`config.mk`:
```
export PLATFORM = ihp-sg13g2
export DESIGN_NAME = counter_cmd_sequencer
export DESIGN_NICKNAME = d
export VERILOG_FILES = /design/src/rtl/counter_ctrl_pkg.sv /design/src/rtl/counter_cmd_sequencer_sync_fifo.sv /design/src/rtl/counter_cmd_sequencer.sv
export SDC_FILE = /design/constraint.sdc
export NUM_CORES = 1
export LEC_CHECK = 0
export ABC_AREA = 1
export BUFFER_PORTS_ARGS = -buffer_cell sg13g2_buf_2
export CORE_MARGIN = 20
export CORE_UTILIZATION = 28
export DETAILED_ROUTE_END_ITERATION = 12
export HOLD_SLACK_MARGIN = 0.1
export SLEW_MARGIN = 20
export SYNTH_ARGS = -nofsm -noshare
export SYNTH_HDL_FRONTEND = slang
export SYNTH_SLANG_ARGS = --single-unit
```
`constraint.sdc`:
```
create_clock -name clk -period 3.15 [get_ports clk]
set_input_delay 0.4725 -clock clk [delete_from_list [all_inputs] [get_ports clk]]
set_output_delay 0.4725 -clock clk [all_outputs]
set_load 0.02 [all_outputs]
```
`src/rtl/counter_ctrl_pkg.sv`:
```
// Shared opcodes, direction encoding and FSM states for the counter command sequencer.
package counter_ctrl_pkg;

  localparam logic [2:0] OP_NOP     = 3'd0;
  localparam logic [2:0] OP_LOAD_UP = 3'd1;
  localparam logic [2:0] OP_LOAD_DN = 3'd2;
  localparam logic [2:0] OP_RUN_UP  = 3'd3;
  localparam logic [2:0] OP_RUN_DN  = 3'd4;
  localparam logic [2:0] OP_HOLD    = 3'd5;
  localparam logic [2:0] OP_RUN_EXP = 3'd6;
  localparam logic [2:0] OP_RSVD    = 3'd7;

  localparam logic DIR_UP = 1'b0;
  localparam logic DIR_DN = 1'b1;

  typedef enum logic [2:0] {
    ST_IDLE,
    ST_LOAD,
    ST_RUN,
    ST_HOLD,
    ST_RUN_EXP
  } state_e;

endpackage

```
`src/rtl/counter_cmd_sequencer_sync_fifo.sv`:
```
// Small synchronous FIFO with flush; pointers carry one extra wrap bit so full/empty need no flag.
module sync_fifo #(
  parameter int WIDTH = 11,
  parameter int DEPTH = 4
) (
  input  logic                     clk,
  input  logic                     rst,
  input  logic                     push,
  input  logic [WIDTH-1:0]         wr_data,
  input  logic                     pop,
  input  logic                     flush,
  output logic [WIDTH-1:0]         rd_data,
  output logic                     full,
  output logic                     empty,
  output logic [$clog2(DEPTH):0]   level
);

  localparam int AW = $clog2(DEPTH);

  logic [AW:0]      wr_ptr_q, wr_ptr_d;
  logic [AW:0]      rd_ptr_q, rd_ptr_d;
  logic [WIDTH-1:0] mem_q [DEPTH];
  logic             do_push;
  logic             do_pop;

  assign level   = wr_ptr_q - rd_ptr_q;
  assign empty   = (wr_ptr_q == rd_ptr_q);
  assign full    = (level == (AW+1)'(DEPTH));
  assign rd_data = mem_q[rd_ptr_q[AW-1:0]];
  assign do_push = push && !full && !flush;
  assign do_pop  = pop && !empty && !flush;

  always_comb begin
    wr_ptr_d = wr_ptr_q;
    rd_ptr_d = rd_ptr_q;
    if (flush) begin
      wr_ptr_d = '0;
      rd_ptr_d = '0;
    end else begin
      if (do_push) wr_ptr_d = wr_ptr_q + (AW+1)'(1);
      if (do_pop)  rd_ptr_d = rd_ptr_q + (AW+1)'(1);
    end
  end

  always_ff @(posedge clk or posedge rst) begin
    if (rst) begin
      wr_ptr_q <= '0;
      rd_ptr_q <= '0;
    end else begin
      wr_ptr_q <= wr_ptr_d;
      rd_ptr_q <= rd_ptr_d;
    end
  end

  // Storage needs no reset: a slot is only read after it has been written.
  always_ff @(posedge clk) begin
    if (do_push) mem_q[wr_ptr_q[AW-1:0]] <= wr_data;
  end

endmodule

```
`src/rtl/counter_cmd_sequencer.sv`:
```
// Turns queued commands into cycle-exact enable/preset/pause drive for multifunction_counter.
// Drive outputs are registered; cmd_done and cmd_timeout are combinational so they can follow ctr_expired.
module counter_cmd_sequencer #(
  parameter int N     = 8,
  parameter int DEPTH = 4
) (
  input  logic         clk,
  input  logic         rst,
  input  logic         cmd_valid,
  output logic         cmd_ready,
  input  logic [2:0]   cmd_op,
  input  logic [N-1:0] cmd_arg,
  input  logic         abort,
  input  logic         ctr_expired,
  output logic         enable_cnt_up,
  output logic         enable_cnt_dn,
  output logic         new_cntr_preset,
  output logic [N-1:0] new_cntr_preset_value,
  output logic         pause_counting,
  output logic         cmd_done,
  output logic         cmd_timeout,
  output logic         illegal_op,
  output logic         busy
);

  import counter_ctrl_pkg::*;

  localparam int LW = $clog2(DEPTH) + 1;

  logic           fifo_full, fifo_empty, fifo_push, fifo_pop;
  logic [LW-1:0]  fifo_level;
  logic [2+N:0]   fifo_wdata, fifo_rdata;
  logic [2:0]     head_op;
  logic [N-1:0]   head_arg;

  state_e         state_q, state_d;
  logic [N-1:0]   cnt_q, cnt_d;
  logic           dir_q, dir_d;
  logic           up_q, up_d;
  logic           dn_q, dn_d;
  logic           preset_q, preset_d;
  logic [N-1:0]   value_q, value_d;
  logic           pause_q, pause_d;
  logic           illegal_q, illegal_d;
  logic           done_c, timeout_c;

  assign cmd_ready  = !fifo_full && !abort;
  assign fifo_push  = cmd_valid && cmd_ready;
  assign fifo_wdata = {cmd_op, cmd_arg};
  assign {head_op, head_arg} = fifo_rdata;

  sync_fifo #(
    .WIDTH (3 + N),
    .DEPTH (DEPTH)
  ) u_fifo (
    .clk     (clk),
    .rst     (rst),
    .push    (fifo_push),
    .wr_data (fifo_wdata),
    .pop     (fifo_pop),
    .flush   (abort),
    .rd_data (fifo_rdata),
    .full    (fifo_full),
    .empty   (fifo_empty),
    .level   (fifo_level)
  );

  // cnt_q holds the active cycles left including the current one; in RUN_EXP a value of 0 means no timeout.
  always_comb begin
    state_d   = state_q;
    cnt_d     = cnt_q;
    dir_d     = dir_q;
    up_d      = 1'b0;
    dn_d      = 1'b0;
    preset_d  = 1'b0;
    value_d   = value_q;
    pause_d   = 1'b0;
    illegal_d = illegal_q;
    fifo_pop  = 1'b0;
    done_c    = 1'b0;
    timeout_c = 1'b0;
    if (abort) begin
      state_d = ST_IDLE;
      cnt_d   = '0;
      value_d = '0;
    end else begin
      case (state_q)
        ST_IDLE: begin
          if (!fifo_empty) begin
            fifo_pop = 1'b1;
            state_d  = ST_LOAD;
            cnt_d    = head_arg;
            case (head_op)
              OP_LOAD_UP: begin
                preset_d = 1'b1;
                value_d  = head_arg;
                dir_d    = DIR_UP;
              end
              OP_LOAD_DN: begin
                preset_d = 1'b1;
                dn_d     = 1'b1;
                value_d  = head_arg;
                dir_d    = DIR_DN;
              end
              OP_RUN_UP, OP_RUN_DN: begin
                dir_d = (head_op == OP_RUN_DN) ? DIR_DN : DIR_UP;
                if (head_arg != '0) begin
                  state_d = ST_RUN;
                  up_d    = (head_op == OP_RUN_UP);
                  dn_d    = (head_op == OP_RUN_DN);
                end
              end
              OP_HOLD: begin
                if (head_arg != '0) begin
                  state_d = ST_HOLD;
                  pause_d = 1'b1;
                end
              end
              OP_RUN_EXP: begin
                state_d = ST_RUN_EXP;
                up_d    = (dir_q == DIR_UP);
                dn_d    = (dir_q == DIR_DN);
              end
              OP_RSVD: illegal_d = 1'b1;
              default: ;
            endcase
          end
        end
        ST_LOAD: begin
          done_c  = 1'b1;
          state_d = ST_IDLE;
        end
        ST_RUN, ST_HOLD: begin
          if (cnt_q == N'(1)) begin
            done_c  = 1'b1;
            state_d = ST_IDLE;
          end else begin
            cnt_d   = cnt_q - N'(1);
            up_d    = (state_q == ST_RUN) && (dir_q == DIR_UP);
            dn_d    = (state_q == ST_RUN) && (dir_q == DIR_DN);
            pause_d = (state_q == ST_HOLD);
          end
        end
        ST_RUN_EXP: begin
          if (ctr_expired) begin
            done_c  = 1'b1;
            state_d = ST_IDLE;
          end else if (cnt_q == N'(1)) begin
            done_c    = 1'b1;
            timeout_c = 1'b1;
            state_d   = ST_IDLE;
          end else begin
            if (cnt_q > N'(1)) cnt_d = cnt_q - N'(1);
            up_d = (dir_q == DIR_UP);
            dn_d = (dir_q == DIR_DN);
          end
        end
        default: state_d = ST_IDLE;
      endcase
    end
  end

  always_ff @(posedge clk or posedge rst) begin
    if (rst) begin
      state_q   <= ST_IDLE;
      cnt_q     <= '0;
      dir_q     <= DIR_UP;
      up_q      <= 1'b0;
      dn_q      <= 1'b0;
      preset_q  <= 1'b0;
      value_q   <= '0;
      pause_q   <= 1'b0;
      illegal_q <= 1'b0;
    end else begin
      state_q   <= state_d;
      cnt_q     <= cnt_d;
      dir_q     <= dir_d;
      up_q      <= up_d;
      dn_q      <= dn_d;
      preset_q  <= preset_d;
      value_q   <= value_d;
      pause_q   <= pause_d;
      illegal_q <= illegal_d;
    end
  end

  assign enable_cnt_up         = up_q;
  assign enable_cnt_dn         = dn_q;
  assign new_cntr_preset       = preset_q;
  assign new_cntr_preset_value = value_q;
  assign pause_counting        = pause_q;
  assign illegal_op            = illegal_q;
  assign cmd_done              = done_c;
  assign cmd_timeout           = timeout_c;
  assign busy                  = (state_q != ST_IDLE) || (fifo_level != '0);

endmodule

```
==> flow_summary.json, run 1 <==
{
  "hpwl_mm": 9.90,
  "fin_tns_setup_ns": 0,
  "crit_type": "reg2out",
  "report.final.slew_viol_count": 0,
  "via_per_inst": 5.44,
  "vias": 3223,
  "status": "finished, violations left",
  "fmax_ghz": 0.521,
  "fp.dieArea_um2": 39600,
  "cts_tree": "done",
  "leakagePower_nw": 1050,
  "timing.hold.ws_ns": 0.280,
  "final.setup_skew_ns": 0.00980,
  "overflow": 0,
  "firstDrtPassIters": 4,
  "worst_pin_slew_ns": 0.273,
  "root_buffer": "buf_8",
  "finalWeightedCongestion": 0.478,
  "wirelength_mm": 12.7,
  "drcViolationCount": 0,
  "vdd_drop_max_mv": 13.0,
  "drv_cap": 0,
  "synth-seq-cells": 75,
  "insertion_delay_ns": 0.30,
  "core_um2": 24500,
  "cts_setup_buffers": 0,
  "r2r_cells": 11,
  "track_usage_pct": 4.49,
  "crit_path_start_kind": "register",
  "metal2_length_mm": 6.51,
  "reg2reg_to": "u_fifo.mem_q[1][7]",
  "setup_viol": 0,
  "syn-instance-count": 486,
  "clk_path_buf_depth": 2,
  "metal3_wirelength_mm": 6.13,
  "fp.dieH_um": 199,
  "setup.worst_path.start": "cnt_q[5]",
  "cts_htree_levels": 4,
  "synthDistinctLibCells": 27,
  "fin_ws_ns": 1.23,
  "antenna_found_initial": 0,
  "cp_cell_sequence": "inv_4 -> nand3_1 -> nor3_2 -> nand3b_1 -> nand2_1 -> nand3_1 -> a21oi_1 -> buf_2",
  "route.metal4.wl_um": 95,
  "slowest_stage": "nand3b_1",
  "syn2layout_area_growth_pct": 19.2,
  "rsz0062_at_grt": "false",
  "r2r-start": "u_fifo.rd_ptr_q[0]",
  "fin_crit_sh_pct": 60.9,
  "nNetsFinal": 605,
  "drv_fanout": 1,
  "ant_nets": 0,
  "post-place-ws_ns": 1.42,
  "fin_cells": 592,
  "cts_hold_buf": 0,
  "cp-end-kind": "output port",
  "power_density_nw_per_um2": 448,
  "crit_cells": 8,
  "clock-sinks": 75,
  "hp-start": "illegal_op",
  "critical-path-max-stage-delay_ns": 0.28,
  "n_antenna_cell": 0,
  "avgSynthCellArea_um2": 14.6,
  "seq_area_frac_synth_pct": 51.9,
  "cts_resized": 0,
  "io-pin-count": 33,
  "min_path_type": "reg2reg",
  "final_core_util_pct": 34.4,
  "cts_buffers": 17,
  "r2r_setup_slack_ns": 1.44,
  "cp_common_cell": "nand3_1",
  "crit_end": "cmd_done",
  "nWellTaps": 0,
  "die_w_um": 199,
  "worstPathArrival_ns": 1.45,
  "whs_path_depth": 1,
  "cp_data_required_time_ns": 2.68,
  "place.port_buffers": 32,
  "initialDrtViolationCount": 117,
  "cp.buffers_inverters": 2,
  "wl_per_cell_um": 21.5,
  "grt_start_max_net_pins": 17,
  "synth_area_um2": 7070,
  "grt_pass1_wl_mm": 20.2,
  "initial_utilization_pct": 28.8,
  "period_needed_ns": 1.92,
  "grt_pass1_vias": 3423,
  "clkTransAtPathRegs_ns": 0.03,
  "violations": "fanout limit",
  "rows": 41,
  "hold_violations": 0,
  "drive_gt1_share_pct": 11.1,
  "ys_warn_count": 1,
  "cp_max_fo": 6,
  "cpLargestDelayFamily": "simple AND/OR/NAND/NOR gates",
  "max_slew_margin_pct": 89.1,
  "placedCellCount": 570
}
-- flip-flops by register name, indices dropped and copies added, names as in the netlist --
| name | count |
|---|---|
| cnt_q | 8 |
| dir_q | 1 |
| enable_cnt_dn | 1 |
| enable_cnt_up | 1 |
| illegal_op | 1 |
| new_cntr_preset | 1 |
| new_cntr_preset_value | 8 |
| pause_counting | 1 |
| state_q | 3 |
| u_fifo.mem_q | 44 |
| u_fifo.rd_ptr_q | 3 |
| u_fifo.wr_ptr_q | 3 |
-- cell usage in the layout (no fill, tap or decap), drive strengths merged --
cell type  netlist  layout
o21ai           59      59
nor3            26      26
nand2b           7       7
a22oi            6       6
a21oi           21      21
dfrbpq          75      75
buf             22      80
nand3           18      18
xnor2            2       2
tiehi            1      44
a21o             5       5
nand2          103     103
nand4            1       1
xor2             2       2
nor2b            7       7
inv             46      51
nor2            79      79
and2             4       4
nand3b           2       2
-- per-layer routing --
layer,vias to the layer above,part of all wire [%],GRT usage (%)
Metal1,1788,-,-
Metal2,1421,51,10.1
Metal3,14,48,7.99
Metal4,0,0.75,0.0679
Metal5,-,0,0
-- cells in the mapped netlist, drive strengths merged --
master / count / share of area, %
a21o: 5 / 0.90
a21oi: 21 / 2.7
a22oi: 6 / 0.92
and2: 4 / 0.51
buf: 22 / 3.4
dfrbpq: 75 / 52
inv: 46 / 3.8
nand2: 103 / 11
nand2b: 7 / 0.90
nand3: 18 / 2.3
nand3b: 2 / 0.36
nand4: 1 / 0.15
nor2: 79 / 8.3
nor2b: 7 / 0.90
nor3: 26 / 3.5
o21ai: 59 / 7.6
tiehi: 1 / 0.10
xnor2: 2 / 0.41
xor2: 2 / 0.41
-- logic make-up (layout without fill, tap and decap cells) --
kind of cell           Yosys count  in the layout  share of synthesized area, %
AO/OA/AOI/OAI                   91             91                          12.1
XOR/XNOR                         4              4                         0.821
buffers and inverters           68            131                          7.21
flip-flops                      75             75                          51.9
other                            1             44                         0.103
AND/OR/NAND/NOR                247            247                          27.9
-- area by class of cell --
class                           count  area (µm²)
Fill cell                        1601       16100
Sequential cell                    75        3670
Multi-Input combinational cell    342        2880
Clock buffer                       17         749
Timing Repair Buffer               63         515
Tie cell                           44         319
Inverter                           46         267
Clock inverter                      5        27.2
-- through the flow --
stage | total power [mW] | instance area (µm²)
5_1_grt | 3.98 | 8440
6_report | 3.78 | 8440
3_3_place_gp | 2.70 | 7660
3_5_place_dp | 2.70 | 7660
4_1_cts | 3.80 | 8440
2_1_floorplan | 2.47 | 7390
-- worst min path at each step --
stage and to:
2_1_floorplan u_fifo.mem_q[3][10], 3_3_place_gp illegal_op, 3_5_place_dp illegal_op, 4_1_cts illegal_op
5_1_grt illegal_op, 6_report illegal_op
-- worst register-to-register path, stage delays in order (launching register included) --
cell and delay, ns:
dfrbpq_1 0.22, buf_1 0.17, xor2_1 0.14, nor2_1 0.06, nand2b_1 0.04, and2_1 0.10
and2_1 0.16, nand3_1 0.27, buf_1 0.19, buf_1 0.15, nand2_1 0.06, o21ai_1 0.04
-- where the power goes --
| group | internal [mW] | switching (mW) | total [mW] |
|---|---|---|---|
| Clock | 0.764 | 0.322 | 1.09 |
| Combinational | 0.331 | 0.581 | 0.911 |
| Sequential | 1.67 | 0.113 | 1.78 |
No activity file was read; power rests on OpenSTA's default activity.
==> run 2, diff against run 1 <==
- ABC_AREA: 1 -> 0
- clock period: 3.15 -> 1.6 ns (I/O delays scaled with it)
==> run 2 against run 1 <==
The flow still finishes with violations (fanout limit). Via count shrank 15%. Sequential share of layout area shrank 0.20 points. Sequential power grew 90%. Clock-buffer cell count is the same. Non-clock buffer count grew 10. Clock power grew 94%. Die area shrank 0.82%. Final cell count shrank 24%. Synthesized cell count shrank 33%. Routed wire length shrank 4.9%. Setup slack lost 1.2 ns. Critical endpoint is now state_q[0]. Largest cell class unchanged. Highest routed layer is now Metal5.
==> flow_summary.json, run 2 <==
{
  "antenna_found_initial": 0,
  "synth_xor_area_share_pct": 1.87,
  "reg2reg_to": "state_q[0]",
  "cts_buffers": 17,
  "cp_cell_sequence": "buf_4 -> buf_1 -> mux4_1 -> nor4_2 -> nand2_2 -> o21ai_1 -> nand3b_1 -> a22oi_1",
  "initial_utilization_pct": 28.6,
  "synth_compound_area_share_pct": 7.64,
  "hold_violations": 0,
  "crit_type": "reg2reg",
  "overflow": 0,
  "rows": 41,
  "clock-sinks": 75,
  "clkTransAtPathRegs_ns": 0.03,
  "cp_max_fo": 8,
  "period_needed_ns": 1.54,
  "fp.dieH_um": 198,
  "firstDrtPassIters": 4,
  "io-pin-count": 33,
  "synth.most_common_cell": "dfrbpq_1",
  "violations": "fanout limit",
  "rsz0062_at_grt": "true",
  "num-fill-cells": 1539,
  "r2r_cells": 8,
  "power_density_nw_per_um2": 866,
  "die_w_um": 198,
  "clk_path_buf_depth": 2,
  "seqPwrFrac_pct": 46.1,
  "nWellTaps": 0,
  "syn2layout_area_growth_pct": 21.2,
  "vdd_drop_max_mv": 6.51,
  "track_usage_pct": 4.30,
  "ys_warn_count": 1,
  "slowest_stage": "mux4_1",
  "internal_power_mw": 5.60,
  "grt_start_max_net_pins": 17,
  "synth_top_area_share_pct": 52.5,
  "initialDrtViolationCount": 56,
  "seq_area_frac_synth_pct": 52.5,
  "synth-seq-cells": 75,
  "worst_pin_slew_ns": 0.443,
  "crit_path_start_kind": "register",
  "clockPowerShare_pct": 28.9,
  "root_buffer": "buf_8",
  "core_um2": 24500,
  "synth_ff_type": "dfrbpq_1",
  "hold-path-endpoint": "new_cntr_preset_value[7]",
  "timing.hold.ws_ns": 0.136,
  "grt_pass1_wl_mm": 19.1,
  "ant_nets": 0,
  "final_core_util_pct": 34.7,
  "synthDistinctLibCells": 38,
  "p_sw_mw": 1.74,
  "drv_fanout": 1,
  "report.final.slew_viol_count": 0,
  "hp-start": "abort",
  "via_per_inst": 6.10,
  "fmax_ghz": 0.650,
  "drv_cap": 0,
  "critical-path-max-stage-delay_ns": 0.29,
  "r2r_setup_slack_ns": 0.06,
  "grt_pass1_vias": 2922,
  "fin_crit_sh_pct": 96.1,
  "hpwl_mm": 9.37,
  "cp_data_required_time_ns": 1.76,
  "synth_area_um2": 7000,
  "synth_area_leader_cell": "dfrbpq_1",
  "drive_gt1_share_pct": 19.8,
  "n_antenna_cell": 0,
  "synth_area_leaders": "dfrbpq_1 52%, mux2_1 12%, mux4_1 6.0%",
  "synth_common_cells": "75 x dfrbpq_1, 48 x mux2_1, 22 x o21ai_1",
  "cp-end-kind": "register",
  "place.port_buffers": 32,
  "min_path_type": "in2reg",
  "largest_reg_flops": 44,
  "cts_htree_levels": 4,
  "status": "finished, violations left",
  "setup_viol": 0,
  "synthMuxAreaShare_pct": 18.4,
  "insertion_delay_ns": 0.29,
  "avgSynthCellArea_um2": 21.3,
  "whs_path_depth": 2,
  "r2r-start": "u_fifo.rd_ptr_q[0]",
  "syn-instance-count": 328,
  "nNetsFinal": 463,
  "wirelength_mm": 12.1,
  "leakagePower_nw": 1050,
  "drcViolationCount": 0,
  "final_cell_mix": "72 x dfrbpq_1, 48 x mux2_1, 44 x tiehi",
  "final.setup_skew_ns": 0.00915,
  "worstPathArrival_ns": 1.70,
  "vias": 2746,
  "combPwrFrac_pct": 25.0,
  "final_common_cell": "dfrbpq_1",
  "finalWeightedCongestion": 0.479,
  "p_sw_share_pct": 23.7,
  "max_slew_margin_pct": 82.3,
  "wl_per_cell_um": 26.9,
  "cts_hold_buf": 0,
  "fp.dieArea_um2": 39300,
  "synth_comb_area_leader": "multiplexers",
  "cts_tree": "done",
  "synthSimpleGateAreaFrac_pct": 14.1
}
run 2: through the flow:
step,setup TNS [ns],setup WS [ns],power (mW),area [µm²],cells
after floorplan,0,0.316,4.83,7310,371
after global placement,0,0.116,5.11,7580,419
after detailed placement,0,0.0448,5.16,7580,419
after CTS,0,0.00286,7.34,8420,449
after global routing,-0.0918,-0.0392,7.66,8490,450
final,0,0.0620,7.35,8490,450
run 2: logic make-up after synthesis:
| logic type | Yosys count |
|---|---|
| AOI/OAI and AO/OA | 51 |
| xor gates and xnor gates | 9 |
| buffers and inverters | 27 |
| DFF | 75 |
| muxes | 59 |
| other | 1 |
| and+or+nand+nor | 106 |
run 2: power by group through the flow:
stage / clock network [mW] / registers, mW / logic, mW
3_3_place_gp: 0 / 3.40 / 1.72
3_5_place_dp: 0 / 3.41 / 1.76
5_1_grt: 2.23 / 3.43 / 2.01
4_1_cts: 2.16 / 3.39 / 1.79
6_report: 2.12 / 3.39 / 1.83
2_1_floorplan: 0 / 3.37 / 1.45
run 2: per-layer routing:
metal   share of wire, %  track usage [%]  up-vias  wire, µm
Metal1                 -                -     1436         -
Metal2                53             10.5     1268      6390
Metal3                46             7.06       40      5580
Metal4               1.2                0        2       140
Metal5             0.074                0        -         9
run 2: critical path, delay by kind of cell (launching register included):
kind / cells / cell delay (ns)
simple gates: 3 / 0.36
buf+inv: 2 / 0.36
compound gates: 2 / 0.14
mux: 1 / 0.29
flops: 1 / 0.25
run 2: cell type report:
cell class,instances,area [µm²],area share [%]
timing repair buffer,73,677,7.98
clock inverter,5,27.2,0.321
tie,44,319,3.76
sequential,75,3680,43.4
clock buffer,17,749,8.83
inverter,11,63.5,0.748
multi-input combinational,225,2970,35.0
run 2: worst max path at each step:
stage	from	depth (start not counted)	end	slack, ns
after floorplan	u_fifo.rd_ptr_q[0]	8	cnt_q[3]	0.32
after global placement	u_fifo.rd_ptr_q[0]	8	state_q[0]	0.12
after detailed placement	u_fifo.rd_ptr_q[0]	7	new_cntr_preset_value[3]	0.04
after CTS	cnt_q[3]	8	cmd_done	0.003
after global routing	u_fifo.rd_ptr_q[0]	8	state_q[0]	-0.04
final	u_fifo.rd_ptr_q[0]	8	state_q[0]	0.06
run 2: what timing repair did:
action                                 4_1_cts  5_1_grt
setup endpoints to repair                    1       18
endpoints found under the hold margin        0        0
resized for setup                            3       11
cloned                                       0        0
setup buffers                                8        3
pin swaps                                    2        7
==> run 3, diff against run 2 <==
- SETUP_SLACK_MARGIN: not set -> 0.1
==> run 3 against run 2 <==
The flow still finishes with violations (fanout limit). Setup slack worse by 0.043 ns. Maximum frequency decreased by 2.7%. Routed wire length is 2.6% higher. Critical path depth up 5. Sequential share of layout area is 0.80 points lower. Flip-flop and latch count is the same. Critical path type unchanged.
==> flow_summary.json, run 3 (synthesis results as in run 2) <==
{
  "cts_htree_levels": 4,
  "power_density_nw_per_um2": 859,
  "finalWeightedCongestion": 0.479,
  "fin_crit_sh_pct": 98.8,
  "antenna_found_initial": 0,
  "final_cell_mix": "70 x dfrbpq_1, 48 x mux2_1, 44 x tiehi",
  "initial_utilization_pct": 28.6,
  "grt_pass1_vias": 2915,
  "drcViolationCount": 0,
  "crit_path_start_kind": "register",
  "worstPathArrival_ns": 1.75,
  "drv_cap": 0,
  "min_path_type": "in2reg",
  "clock-sinks": 75,
  "drv_fanout": 1,
  "firstDrtPassIters": 4,
  "cp_data_required_time_ns": 1.77,
  "period_needed_ns": 1.58,
  "syn2layout_area_growth_pct": 23.6,
  "clkTransAtPathRegs_ns": 0.03,
  "hold_violations": 0,
  "via_per_inst": 5.96,
  "finalInstanceArea_um2": 8650,
  "initialDrtViolationCount": 94,
  "rows": 41,
  "worst_pin_slew_ns": 0.258,
  "place_area_um2": 7580,
  "r2r-start": "cnt_q[2]",
  "grt_pass1_wl_mm": 19.2,
  "report.final.slew_viol_count": 0,
  "hp-start": "abort",
  "cts_buffers": 17,
  "grt_start_max_net_pins": 17,
  "vias": 2778,
  "overflow": 0,
  "violations": "fanout limit",
  "final.setup_skew_ns": 0.0104,
  "drive_gt1_share_pct": 20.4,
  "r2r_cells": 13,
  "wl_per_cell_um": 26.7,
  "cp-end-kind": "register",
  "timing.hold.ws_ns": 0.137,
  "post-place-ws_ns": 0.0448,
  "die_w_um": 198,
  "whs_path_depth": 2,
  "final_core_util_pct": 35.4,
  "clk_path_buf_depth": 2,
  "core_um2": 24500,
  "io-pin-count": 33,
  "metal3_wirelength_mm": 5.61,
  "hpwl_mm": 9.37,
  "track_usage_pct": 4.32,
  "nWellTaps": 0,
  "nNetsFinal": 479,
  "leakagePower_nw": 1050,
  "fp.dieH_um": 198,
  "placedCellCount": 419,
  "rsz0062_at_grt": "true",
  "crit_type": "reg2reg",
  "fin_ws_ns": 0.0188,
  "n_antenna_cell": 0,
  "fmax_ghz": 0.632,
  "final_common_cell": "dfrbpq_1",
  "cts_hold_buf": 0,
  "vdd_drop_max_mv": 10.1,
  "ant_nets": 0,
  "fp.dieArea_um2": 39300,
  "metal2_length_mm": 6.58,
  "fin_cells": 466,
  "insertion_delay_ns": 0.29,
  "wirelength_mm": 12.4,
  "fin_tns_setup_ns": 0,
  "status": "finished, violations left",
  "p_total_mw": 7.44,
  "cp_max_fo": 8,
  "route.metal4.wl_um": 245,
  "place.port_buffers": 32,
  "max_slew_margin_pct": 89.7,
  "cts_tree": "done",
  "setup_viol": 0,
  "root_buffer": "buf_8",
  "setup.worst_path.start": "cnt_q[2]",
  "largest_reg_flops": 44
}
run 3: repair_timing:
item	4_1_cts	5_1_grt
setup endpoints to repair	8	41
setup buffers	10	15
pin swaps	3	12
gates resized for setup	9	14
run 3: final timing paths:
kind | to | slack, ns
worst max-delay path | cnt_q[3] | 0.02
worst min-delay path | new_cntr_preset_value[7] | 0.14
worst max register to register | cnt_q[3] | 0.02
worst min register to register | illegal_op | 0.29
max in group asynchronous | new_cntr_preset_value[4] | 1.00
min in group asynchronous | state_q[0] | 0.28
run 3: layout make-up:
type | count | area, µm²
multi-input cells | 225 | 2980
tie cells | 44 | 319
inverters | 11 | 63.5
flip-flops and latches | 75 | 3680
repair buffers | 89 | 831
clock buffers | 17 | 749
fillers | 1523 | 15800
clock inverters | 5 | 27.2
run 3: per-layer routing:
layer | share of wire (%) | vias to the layer above | GRT usage (%)
Metal5 | 0 | - | 0
Metal4 | 2.0 | 0 | 0
Metal3 | 45 | 49 | 7.06
Metal2 | 53 | 1262 | 10.6
Metal1 | - | 1467 | -
run 3: power by group:
group | internal, mW | switching [mW]
registers | 3.19 | 0.203
logic | 0.977 | 0.947
clock network | 1.50 | 0.616
total | 5.67 | 1.77
run 3: worst max-delay path, stage by stage (launching register included):
cell	delay, ns
dfrbpq_2	0.20
nor4_2	0.19
nand3_1	0.14
buf_1	0.09
buf_1	0.06
buf_1	0.06
buf_1	0.06
buf_1	0.06
buf_1	0.06
o21ai_1	0.12
buf_4	0.15
a21oi_2	0.09
o21ai_1	0.06
a21o_1	0.12
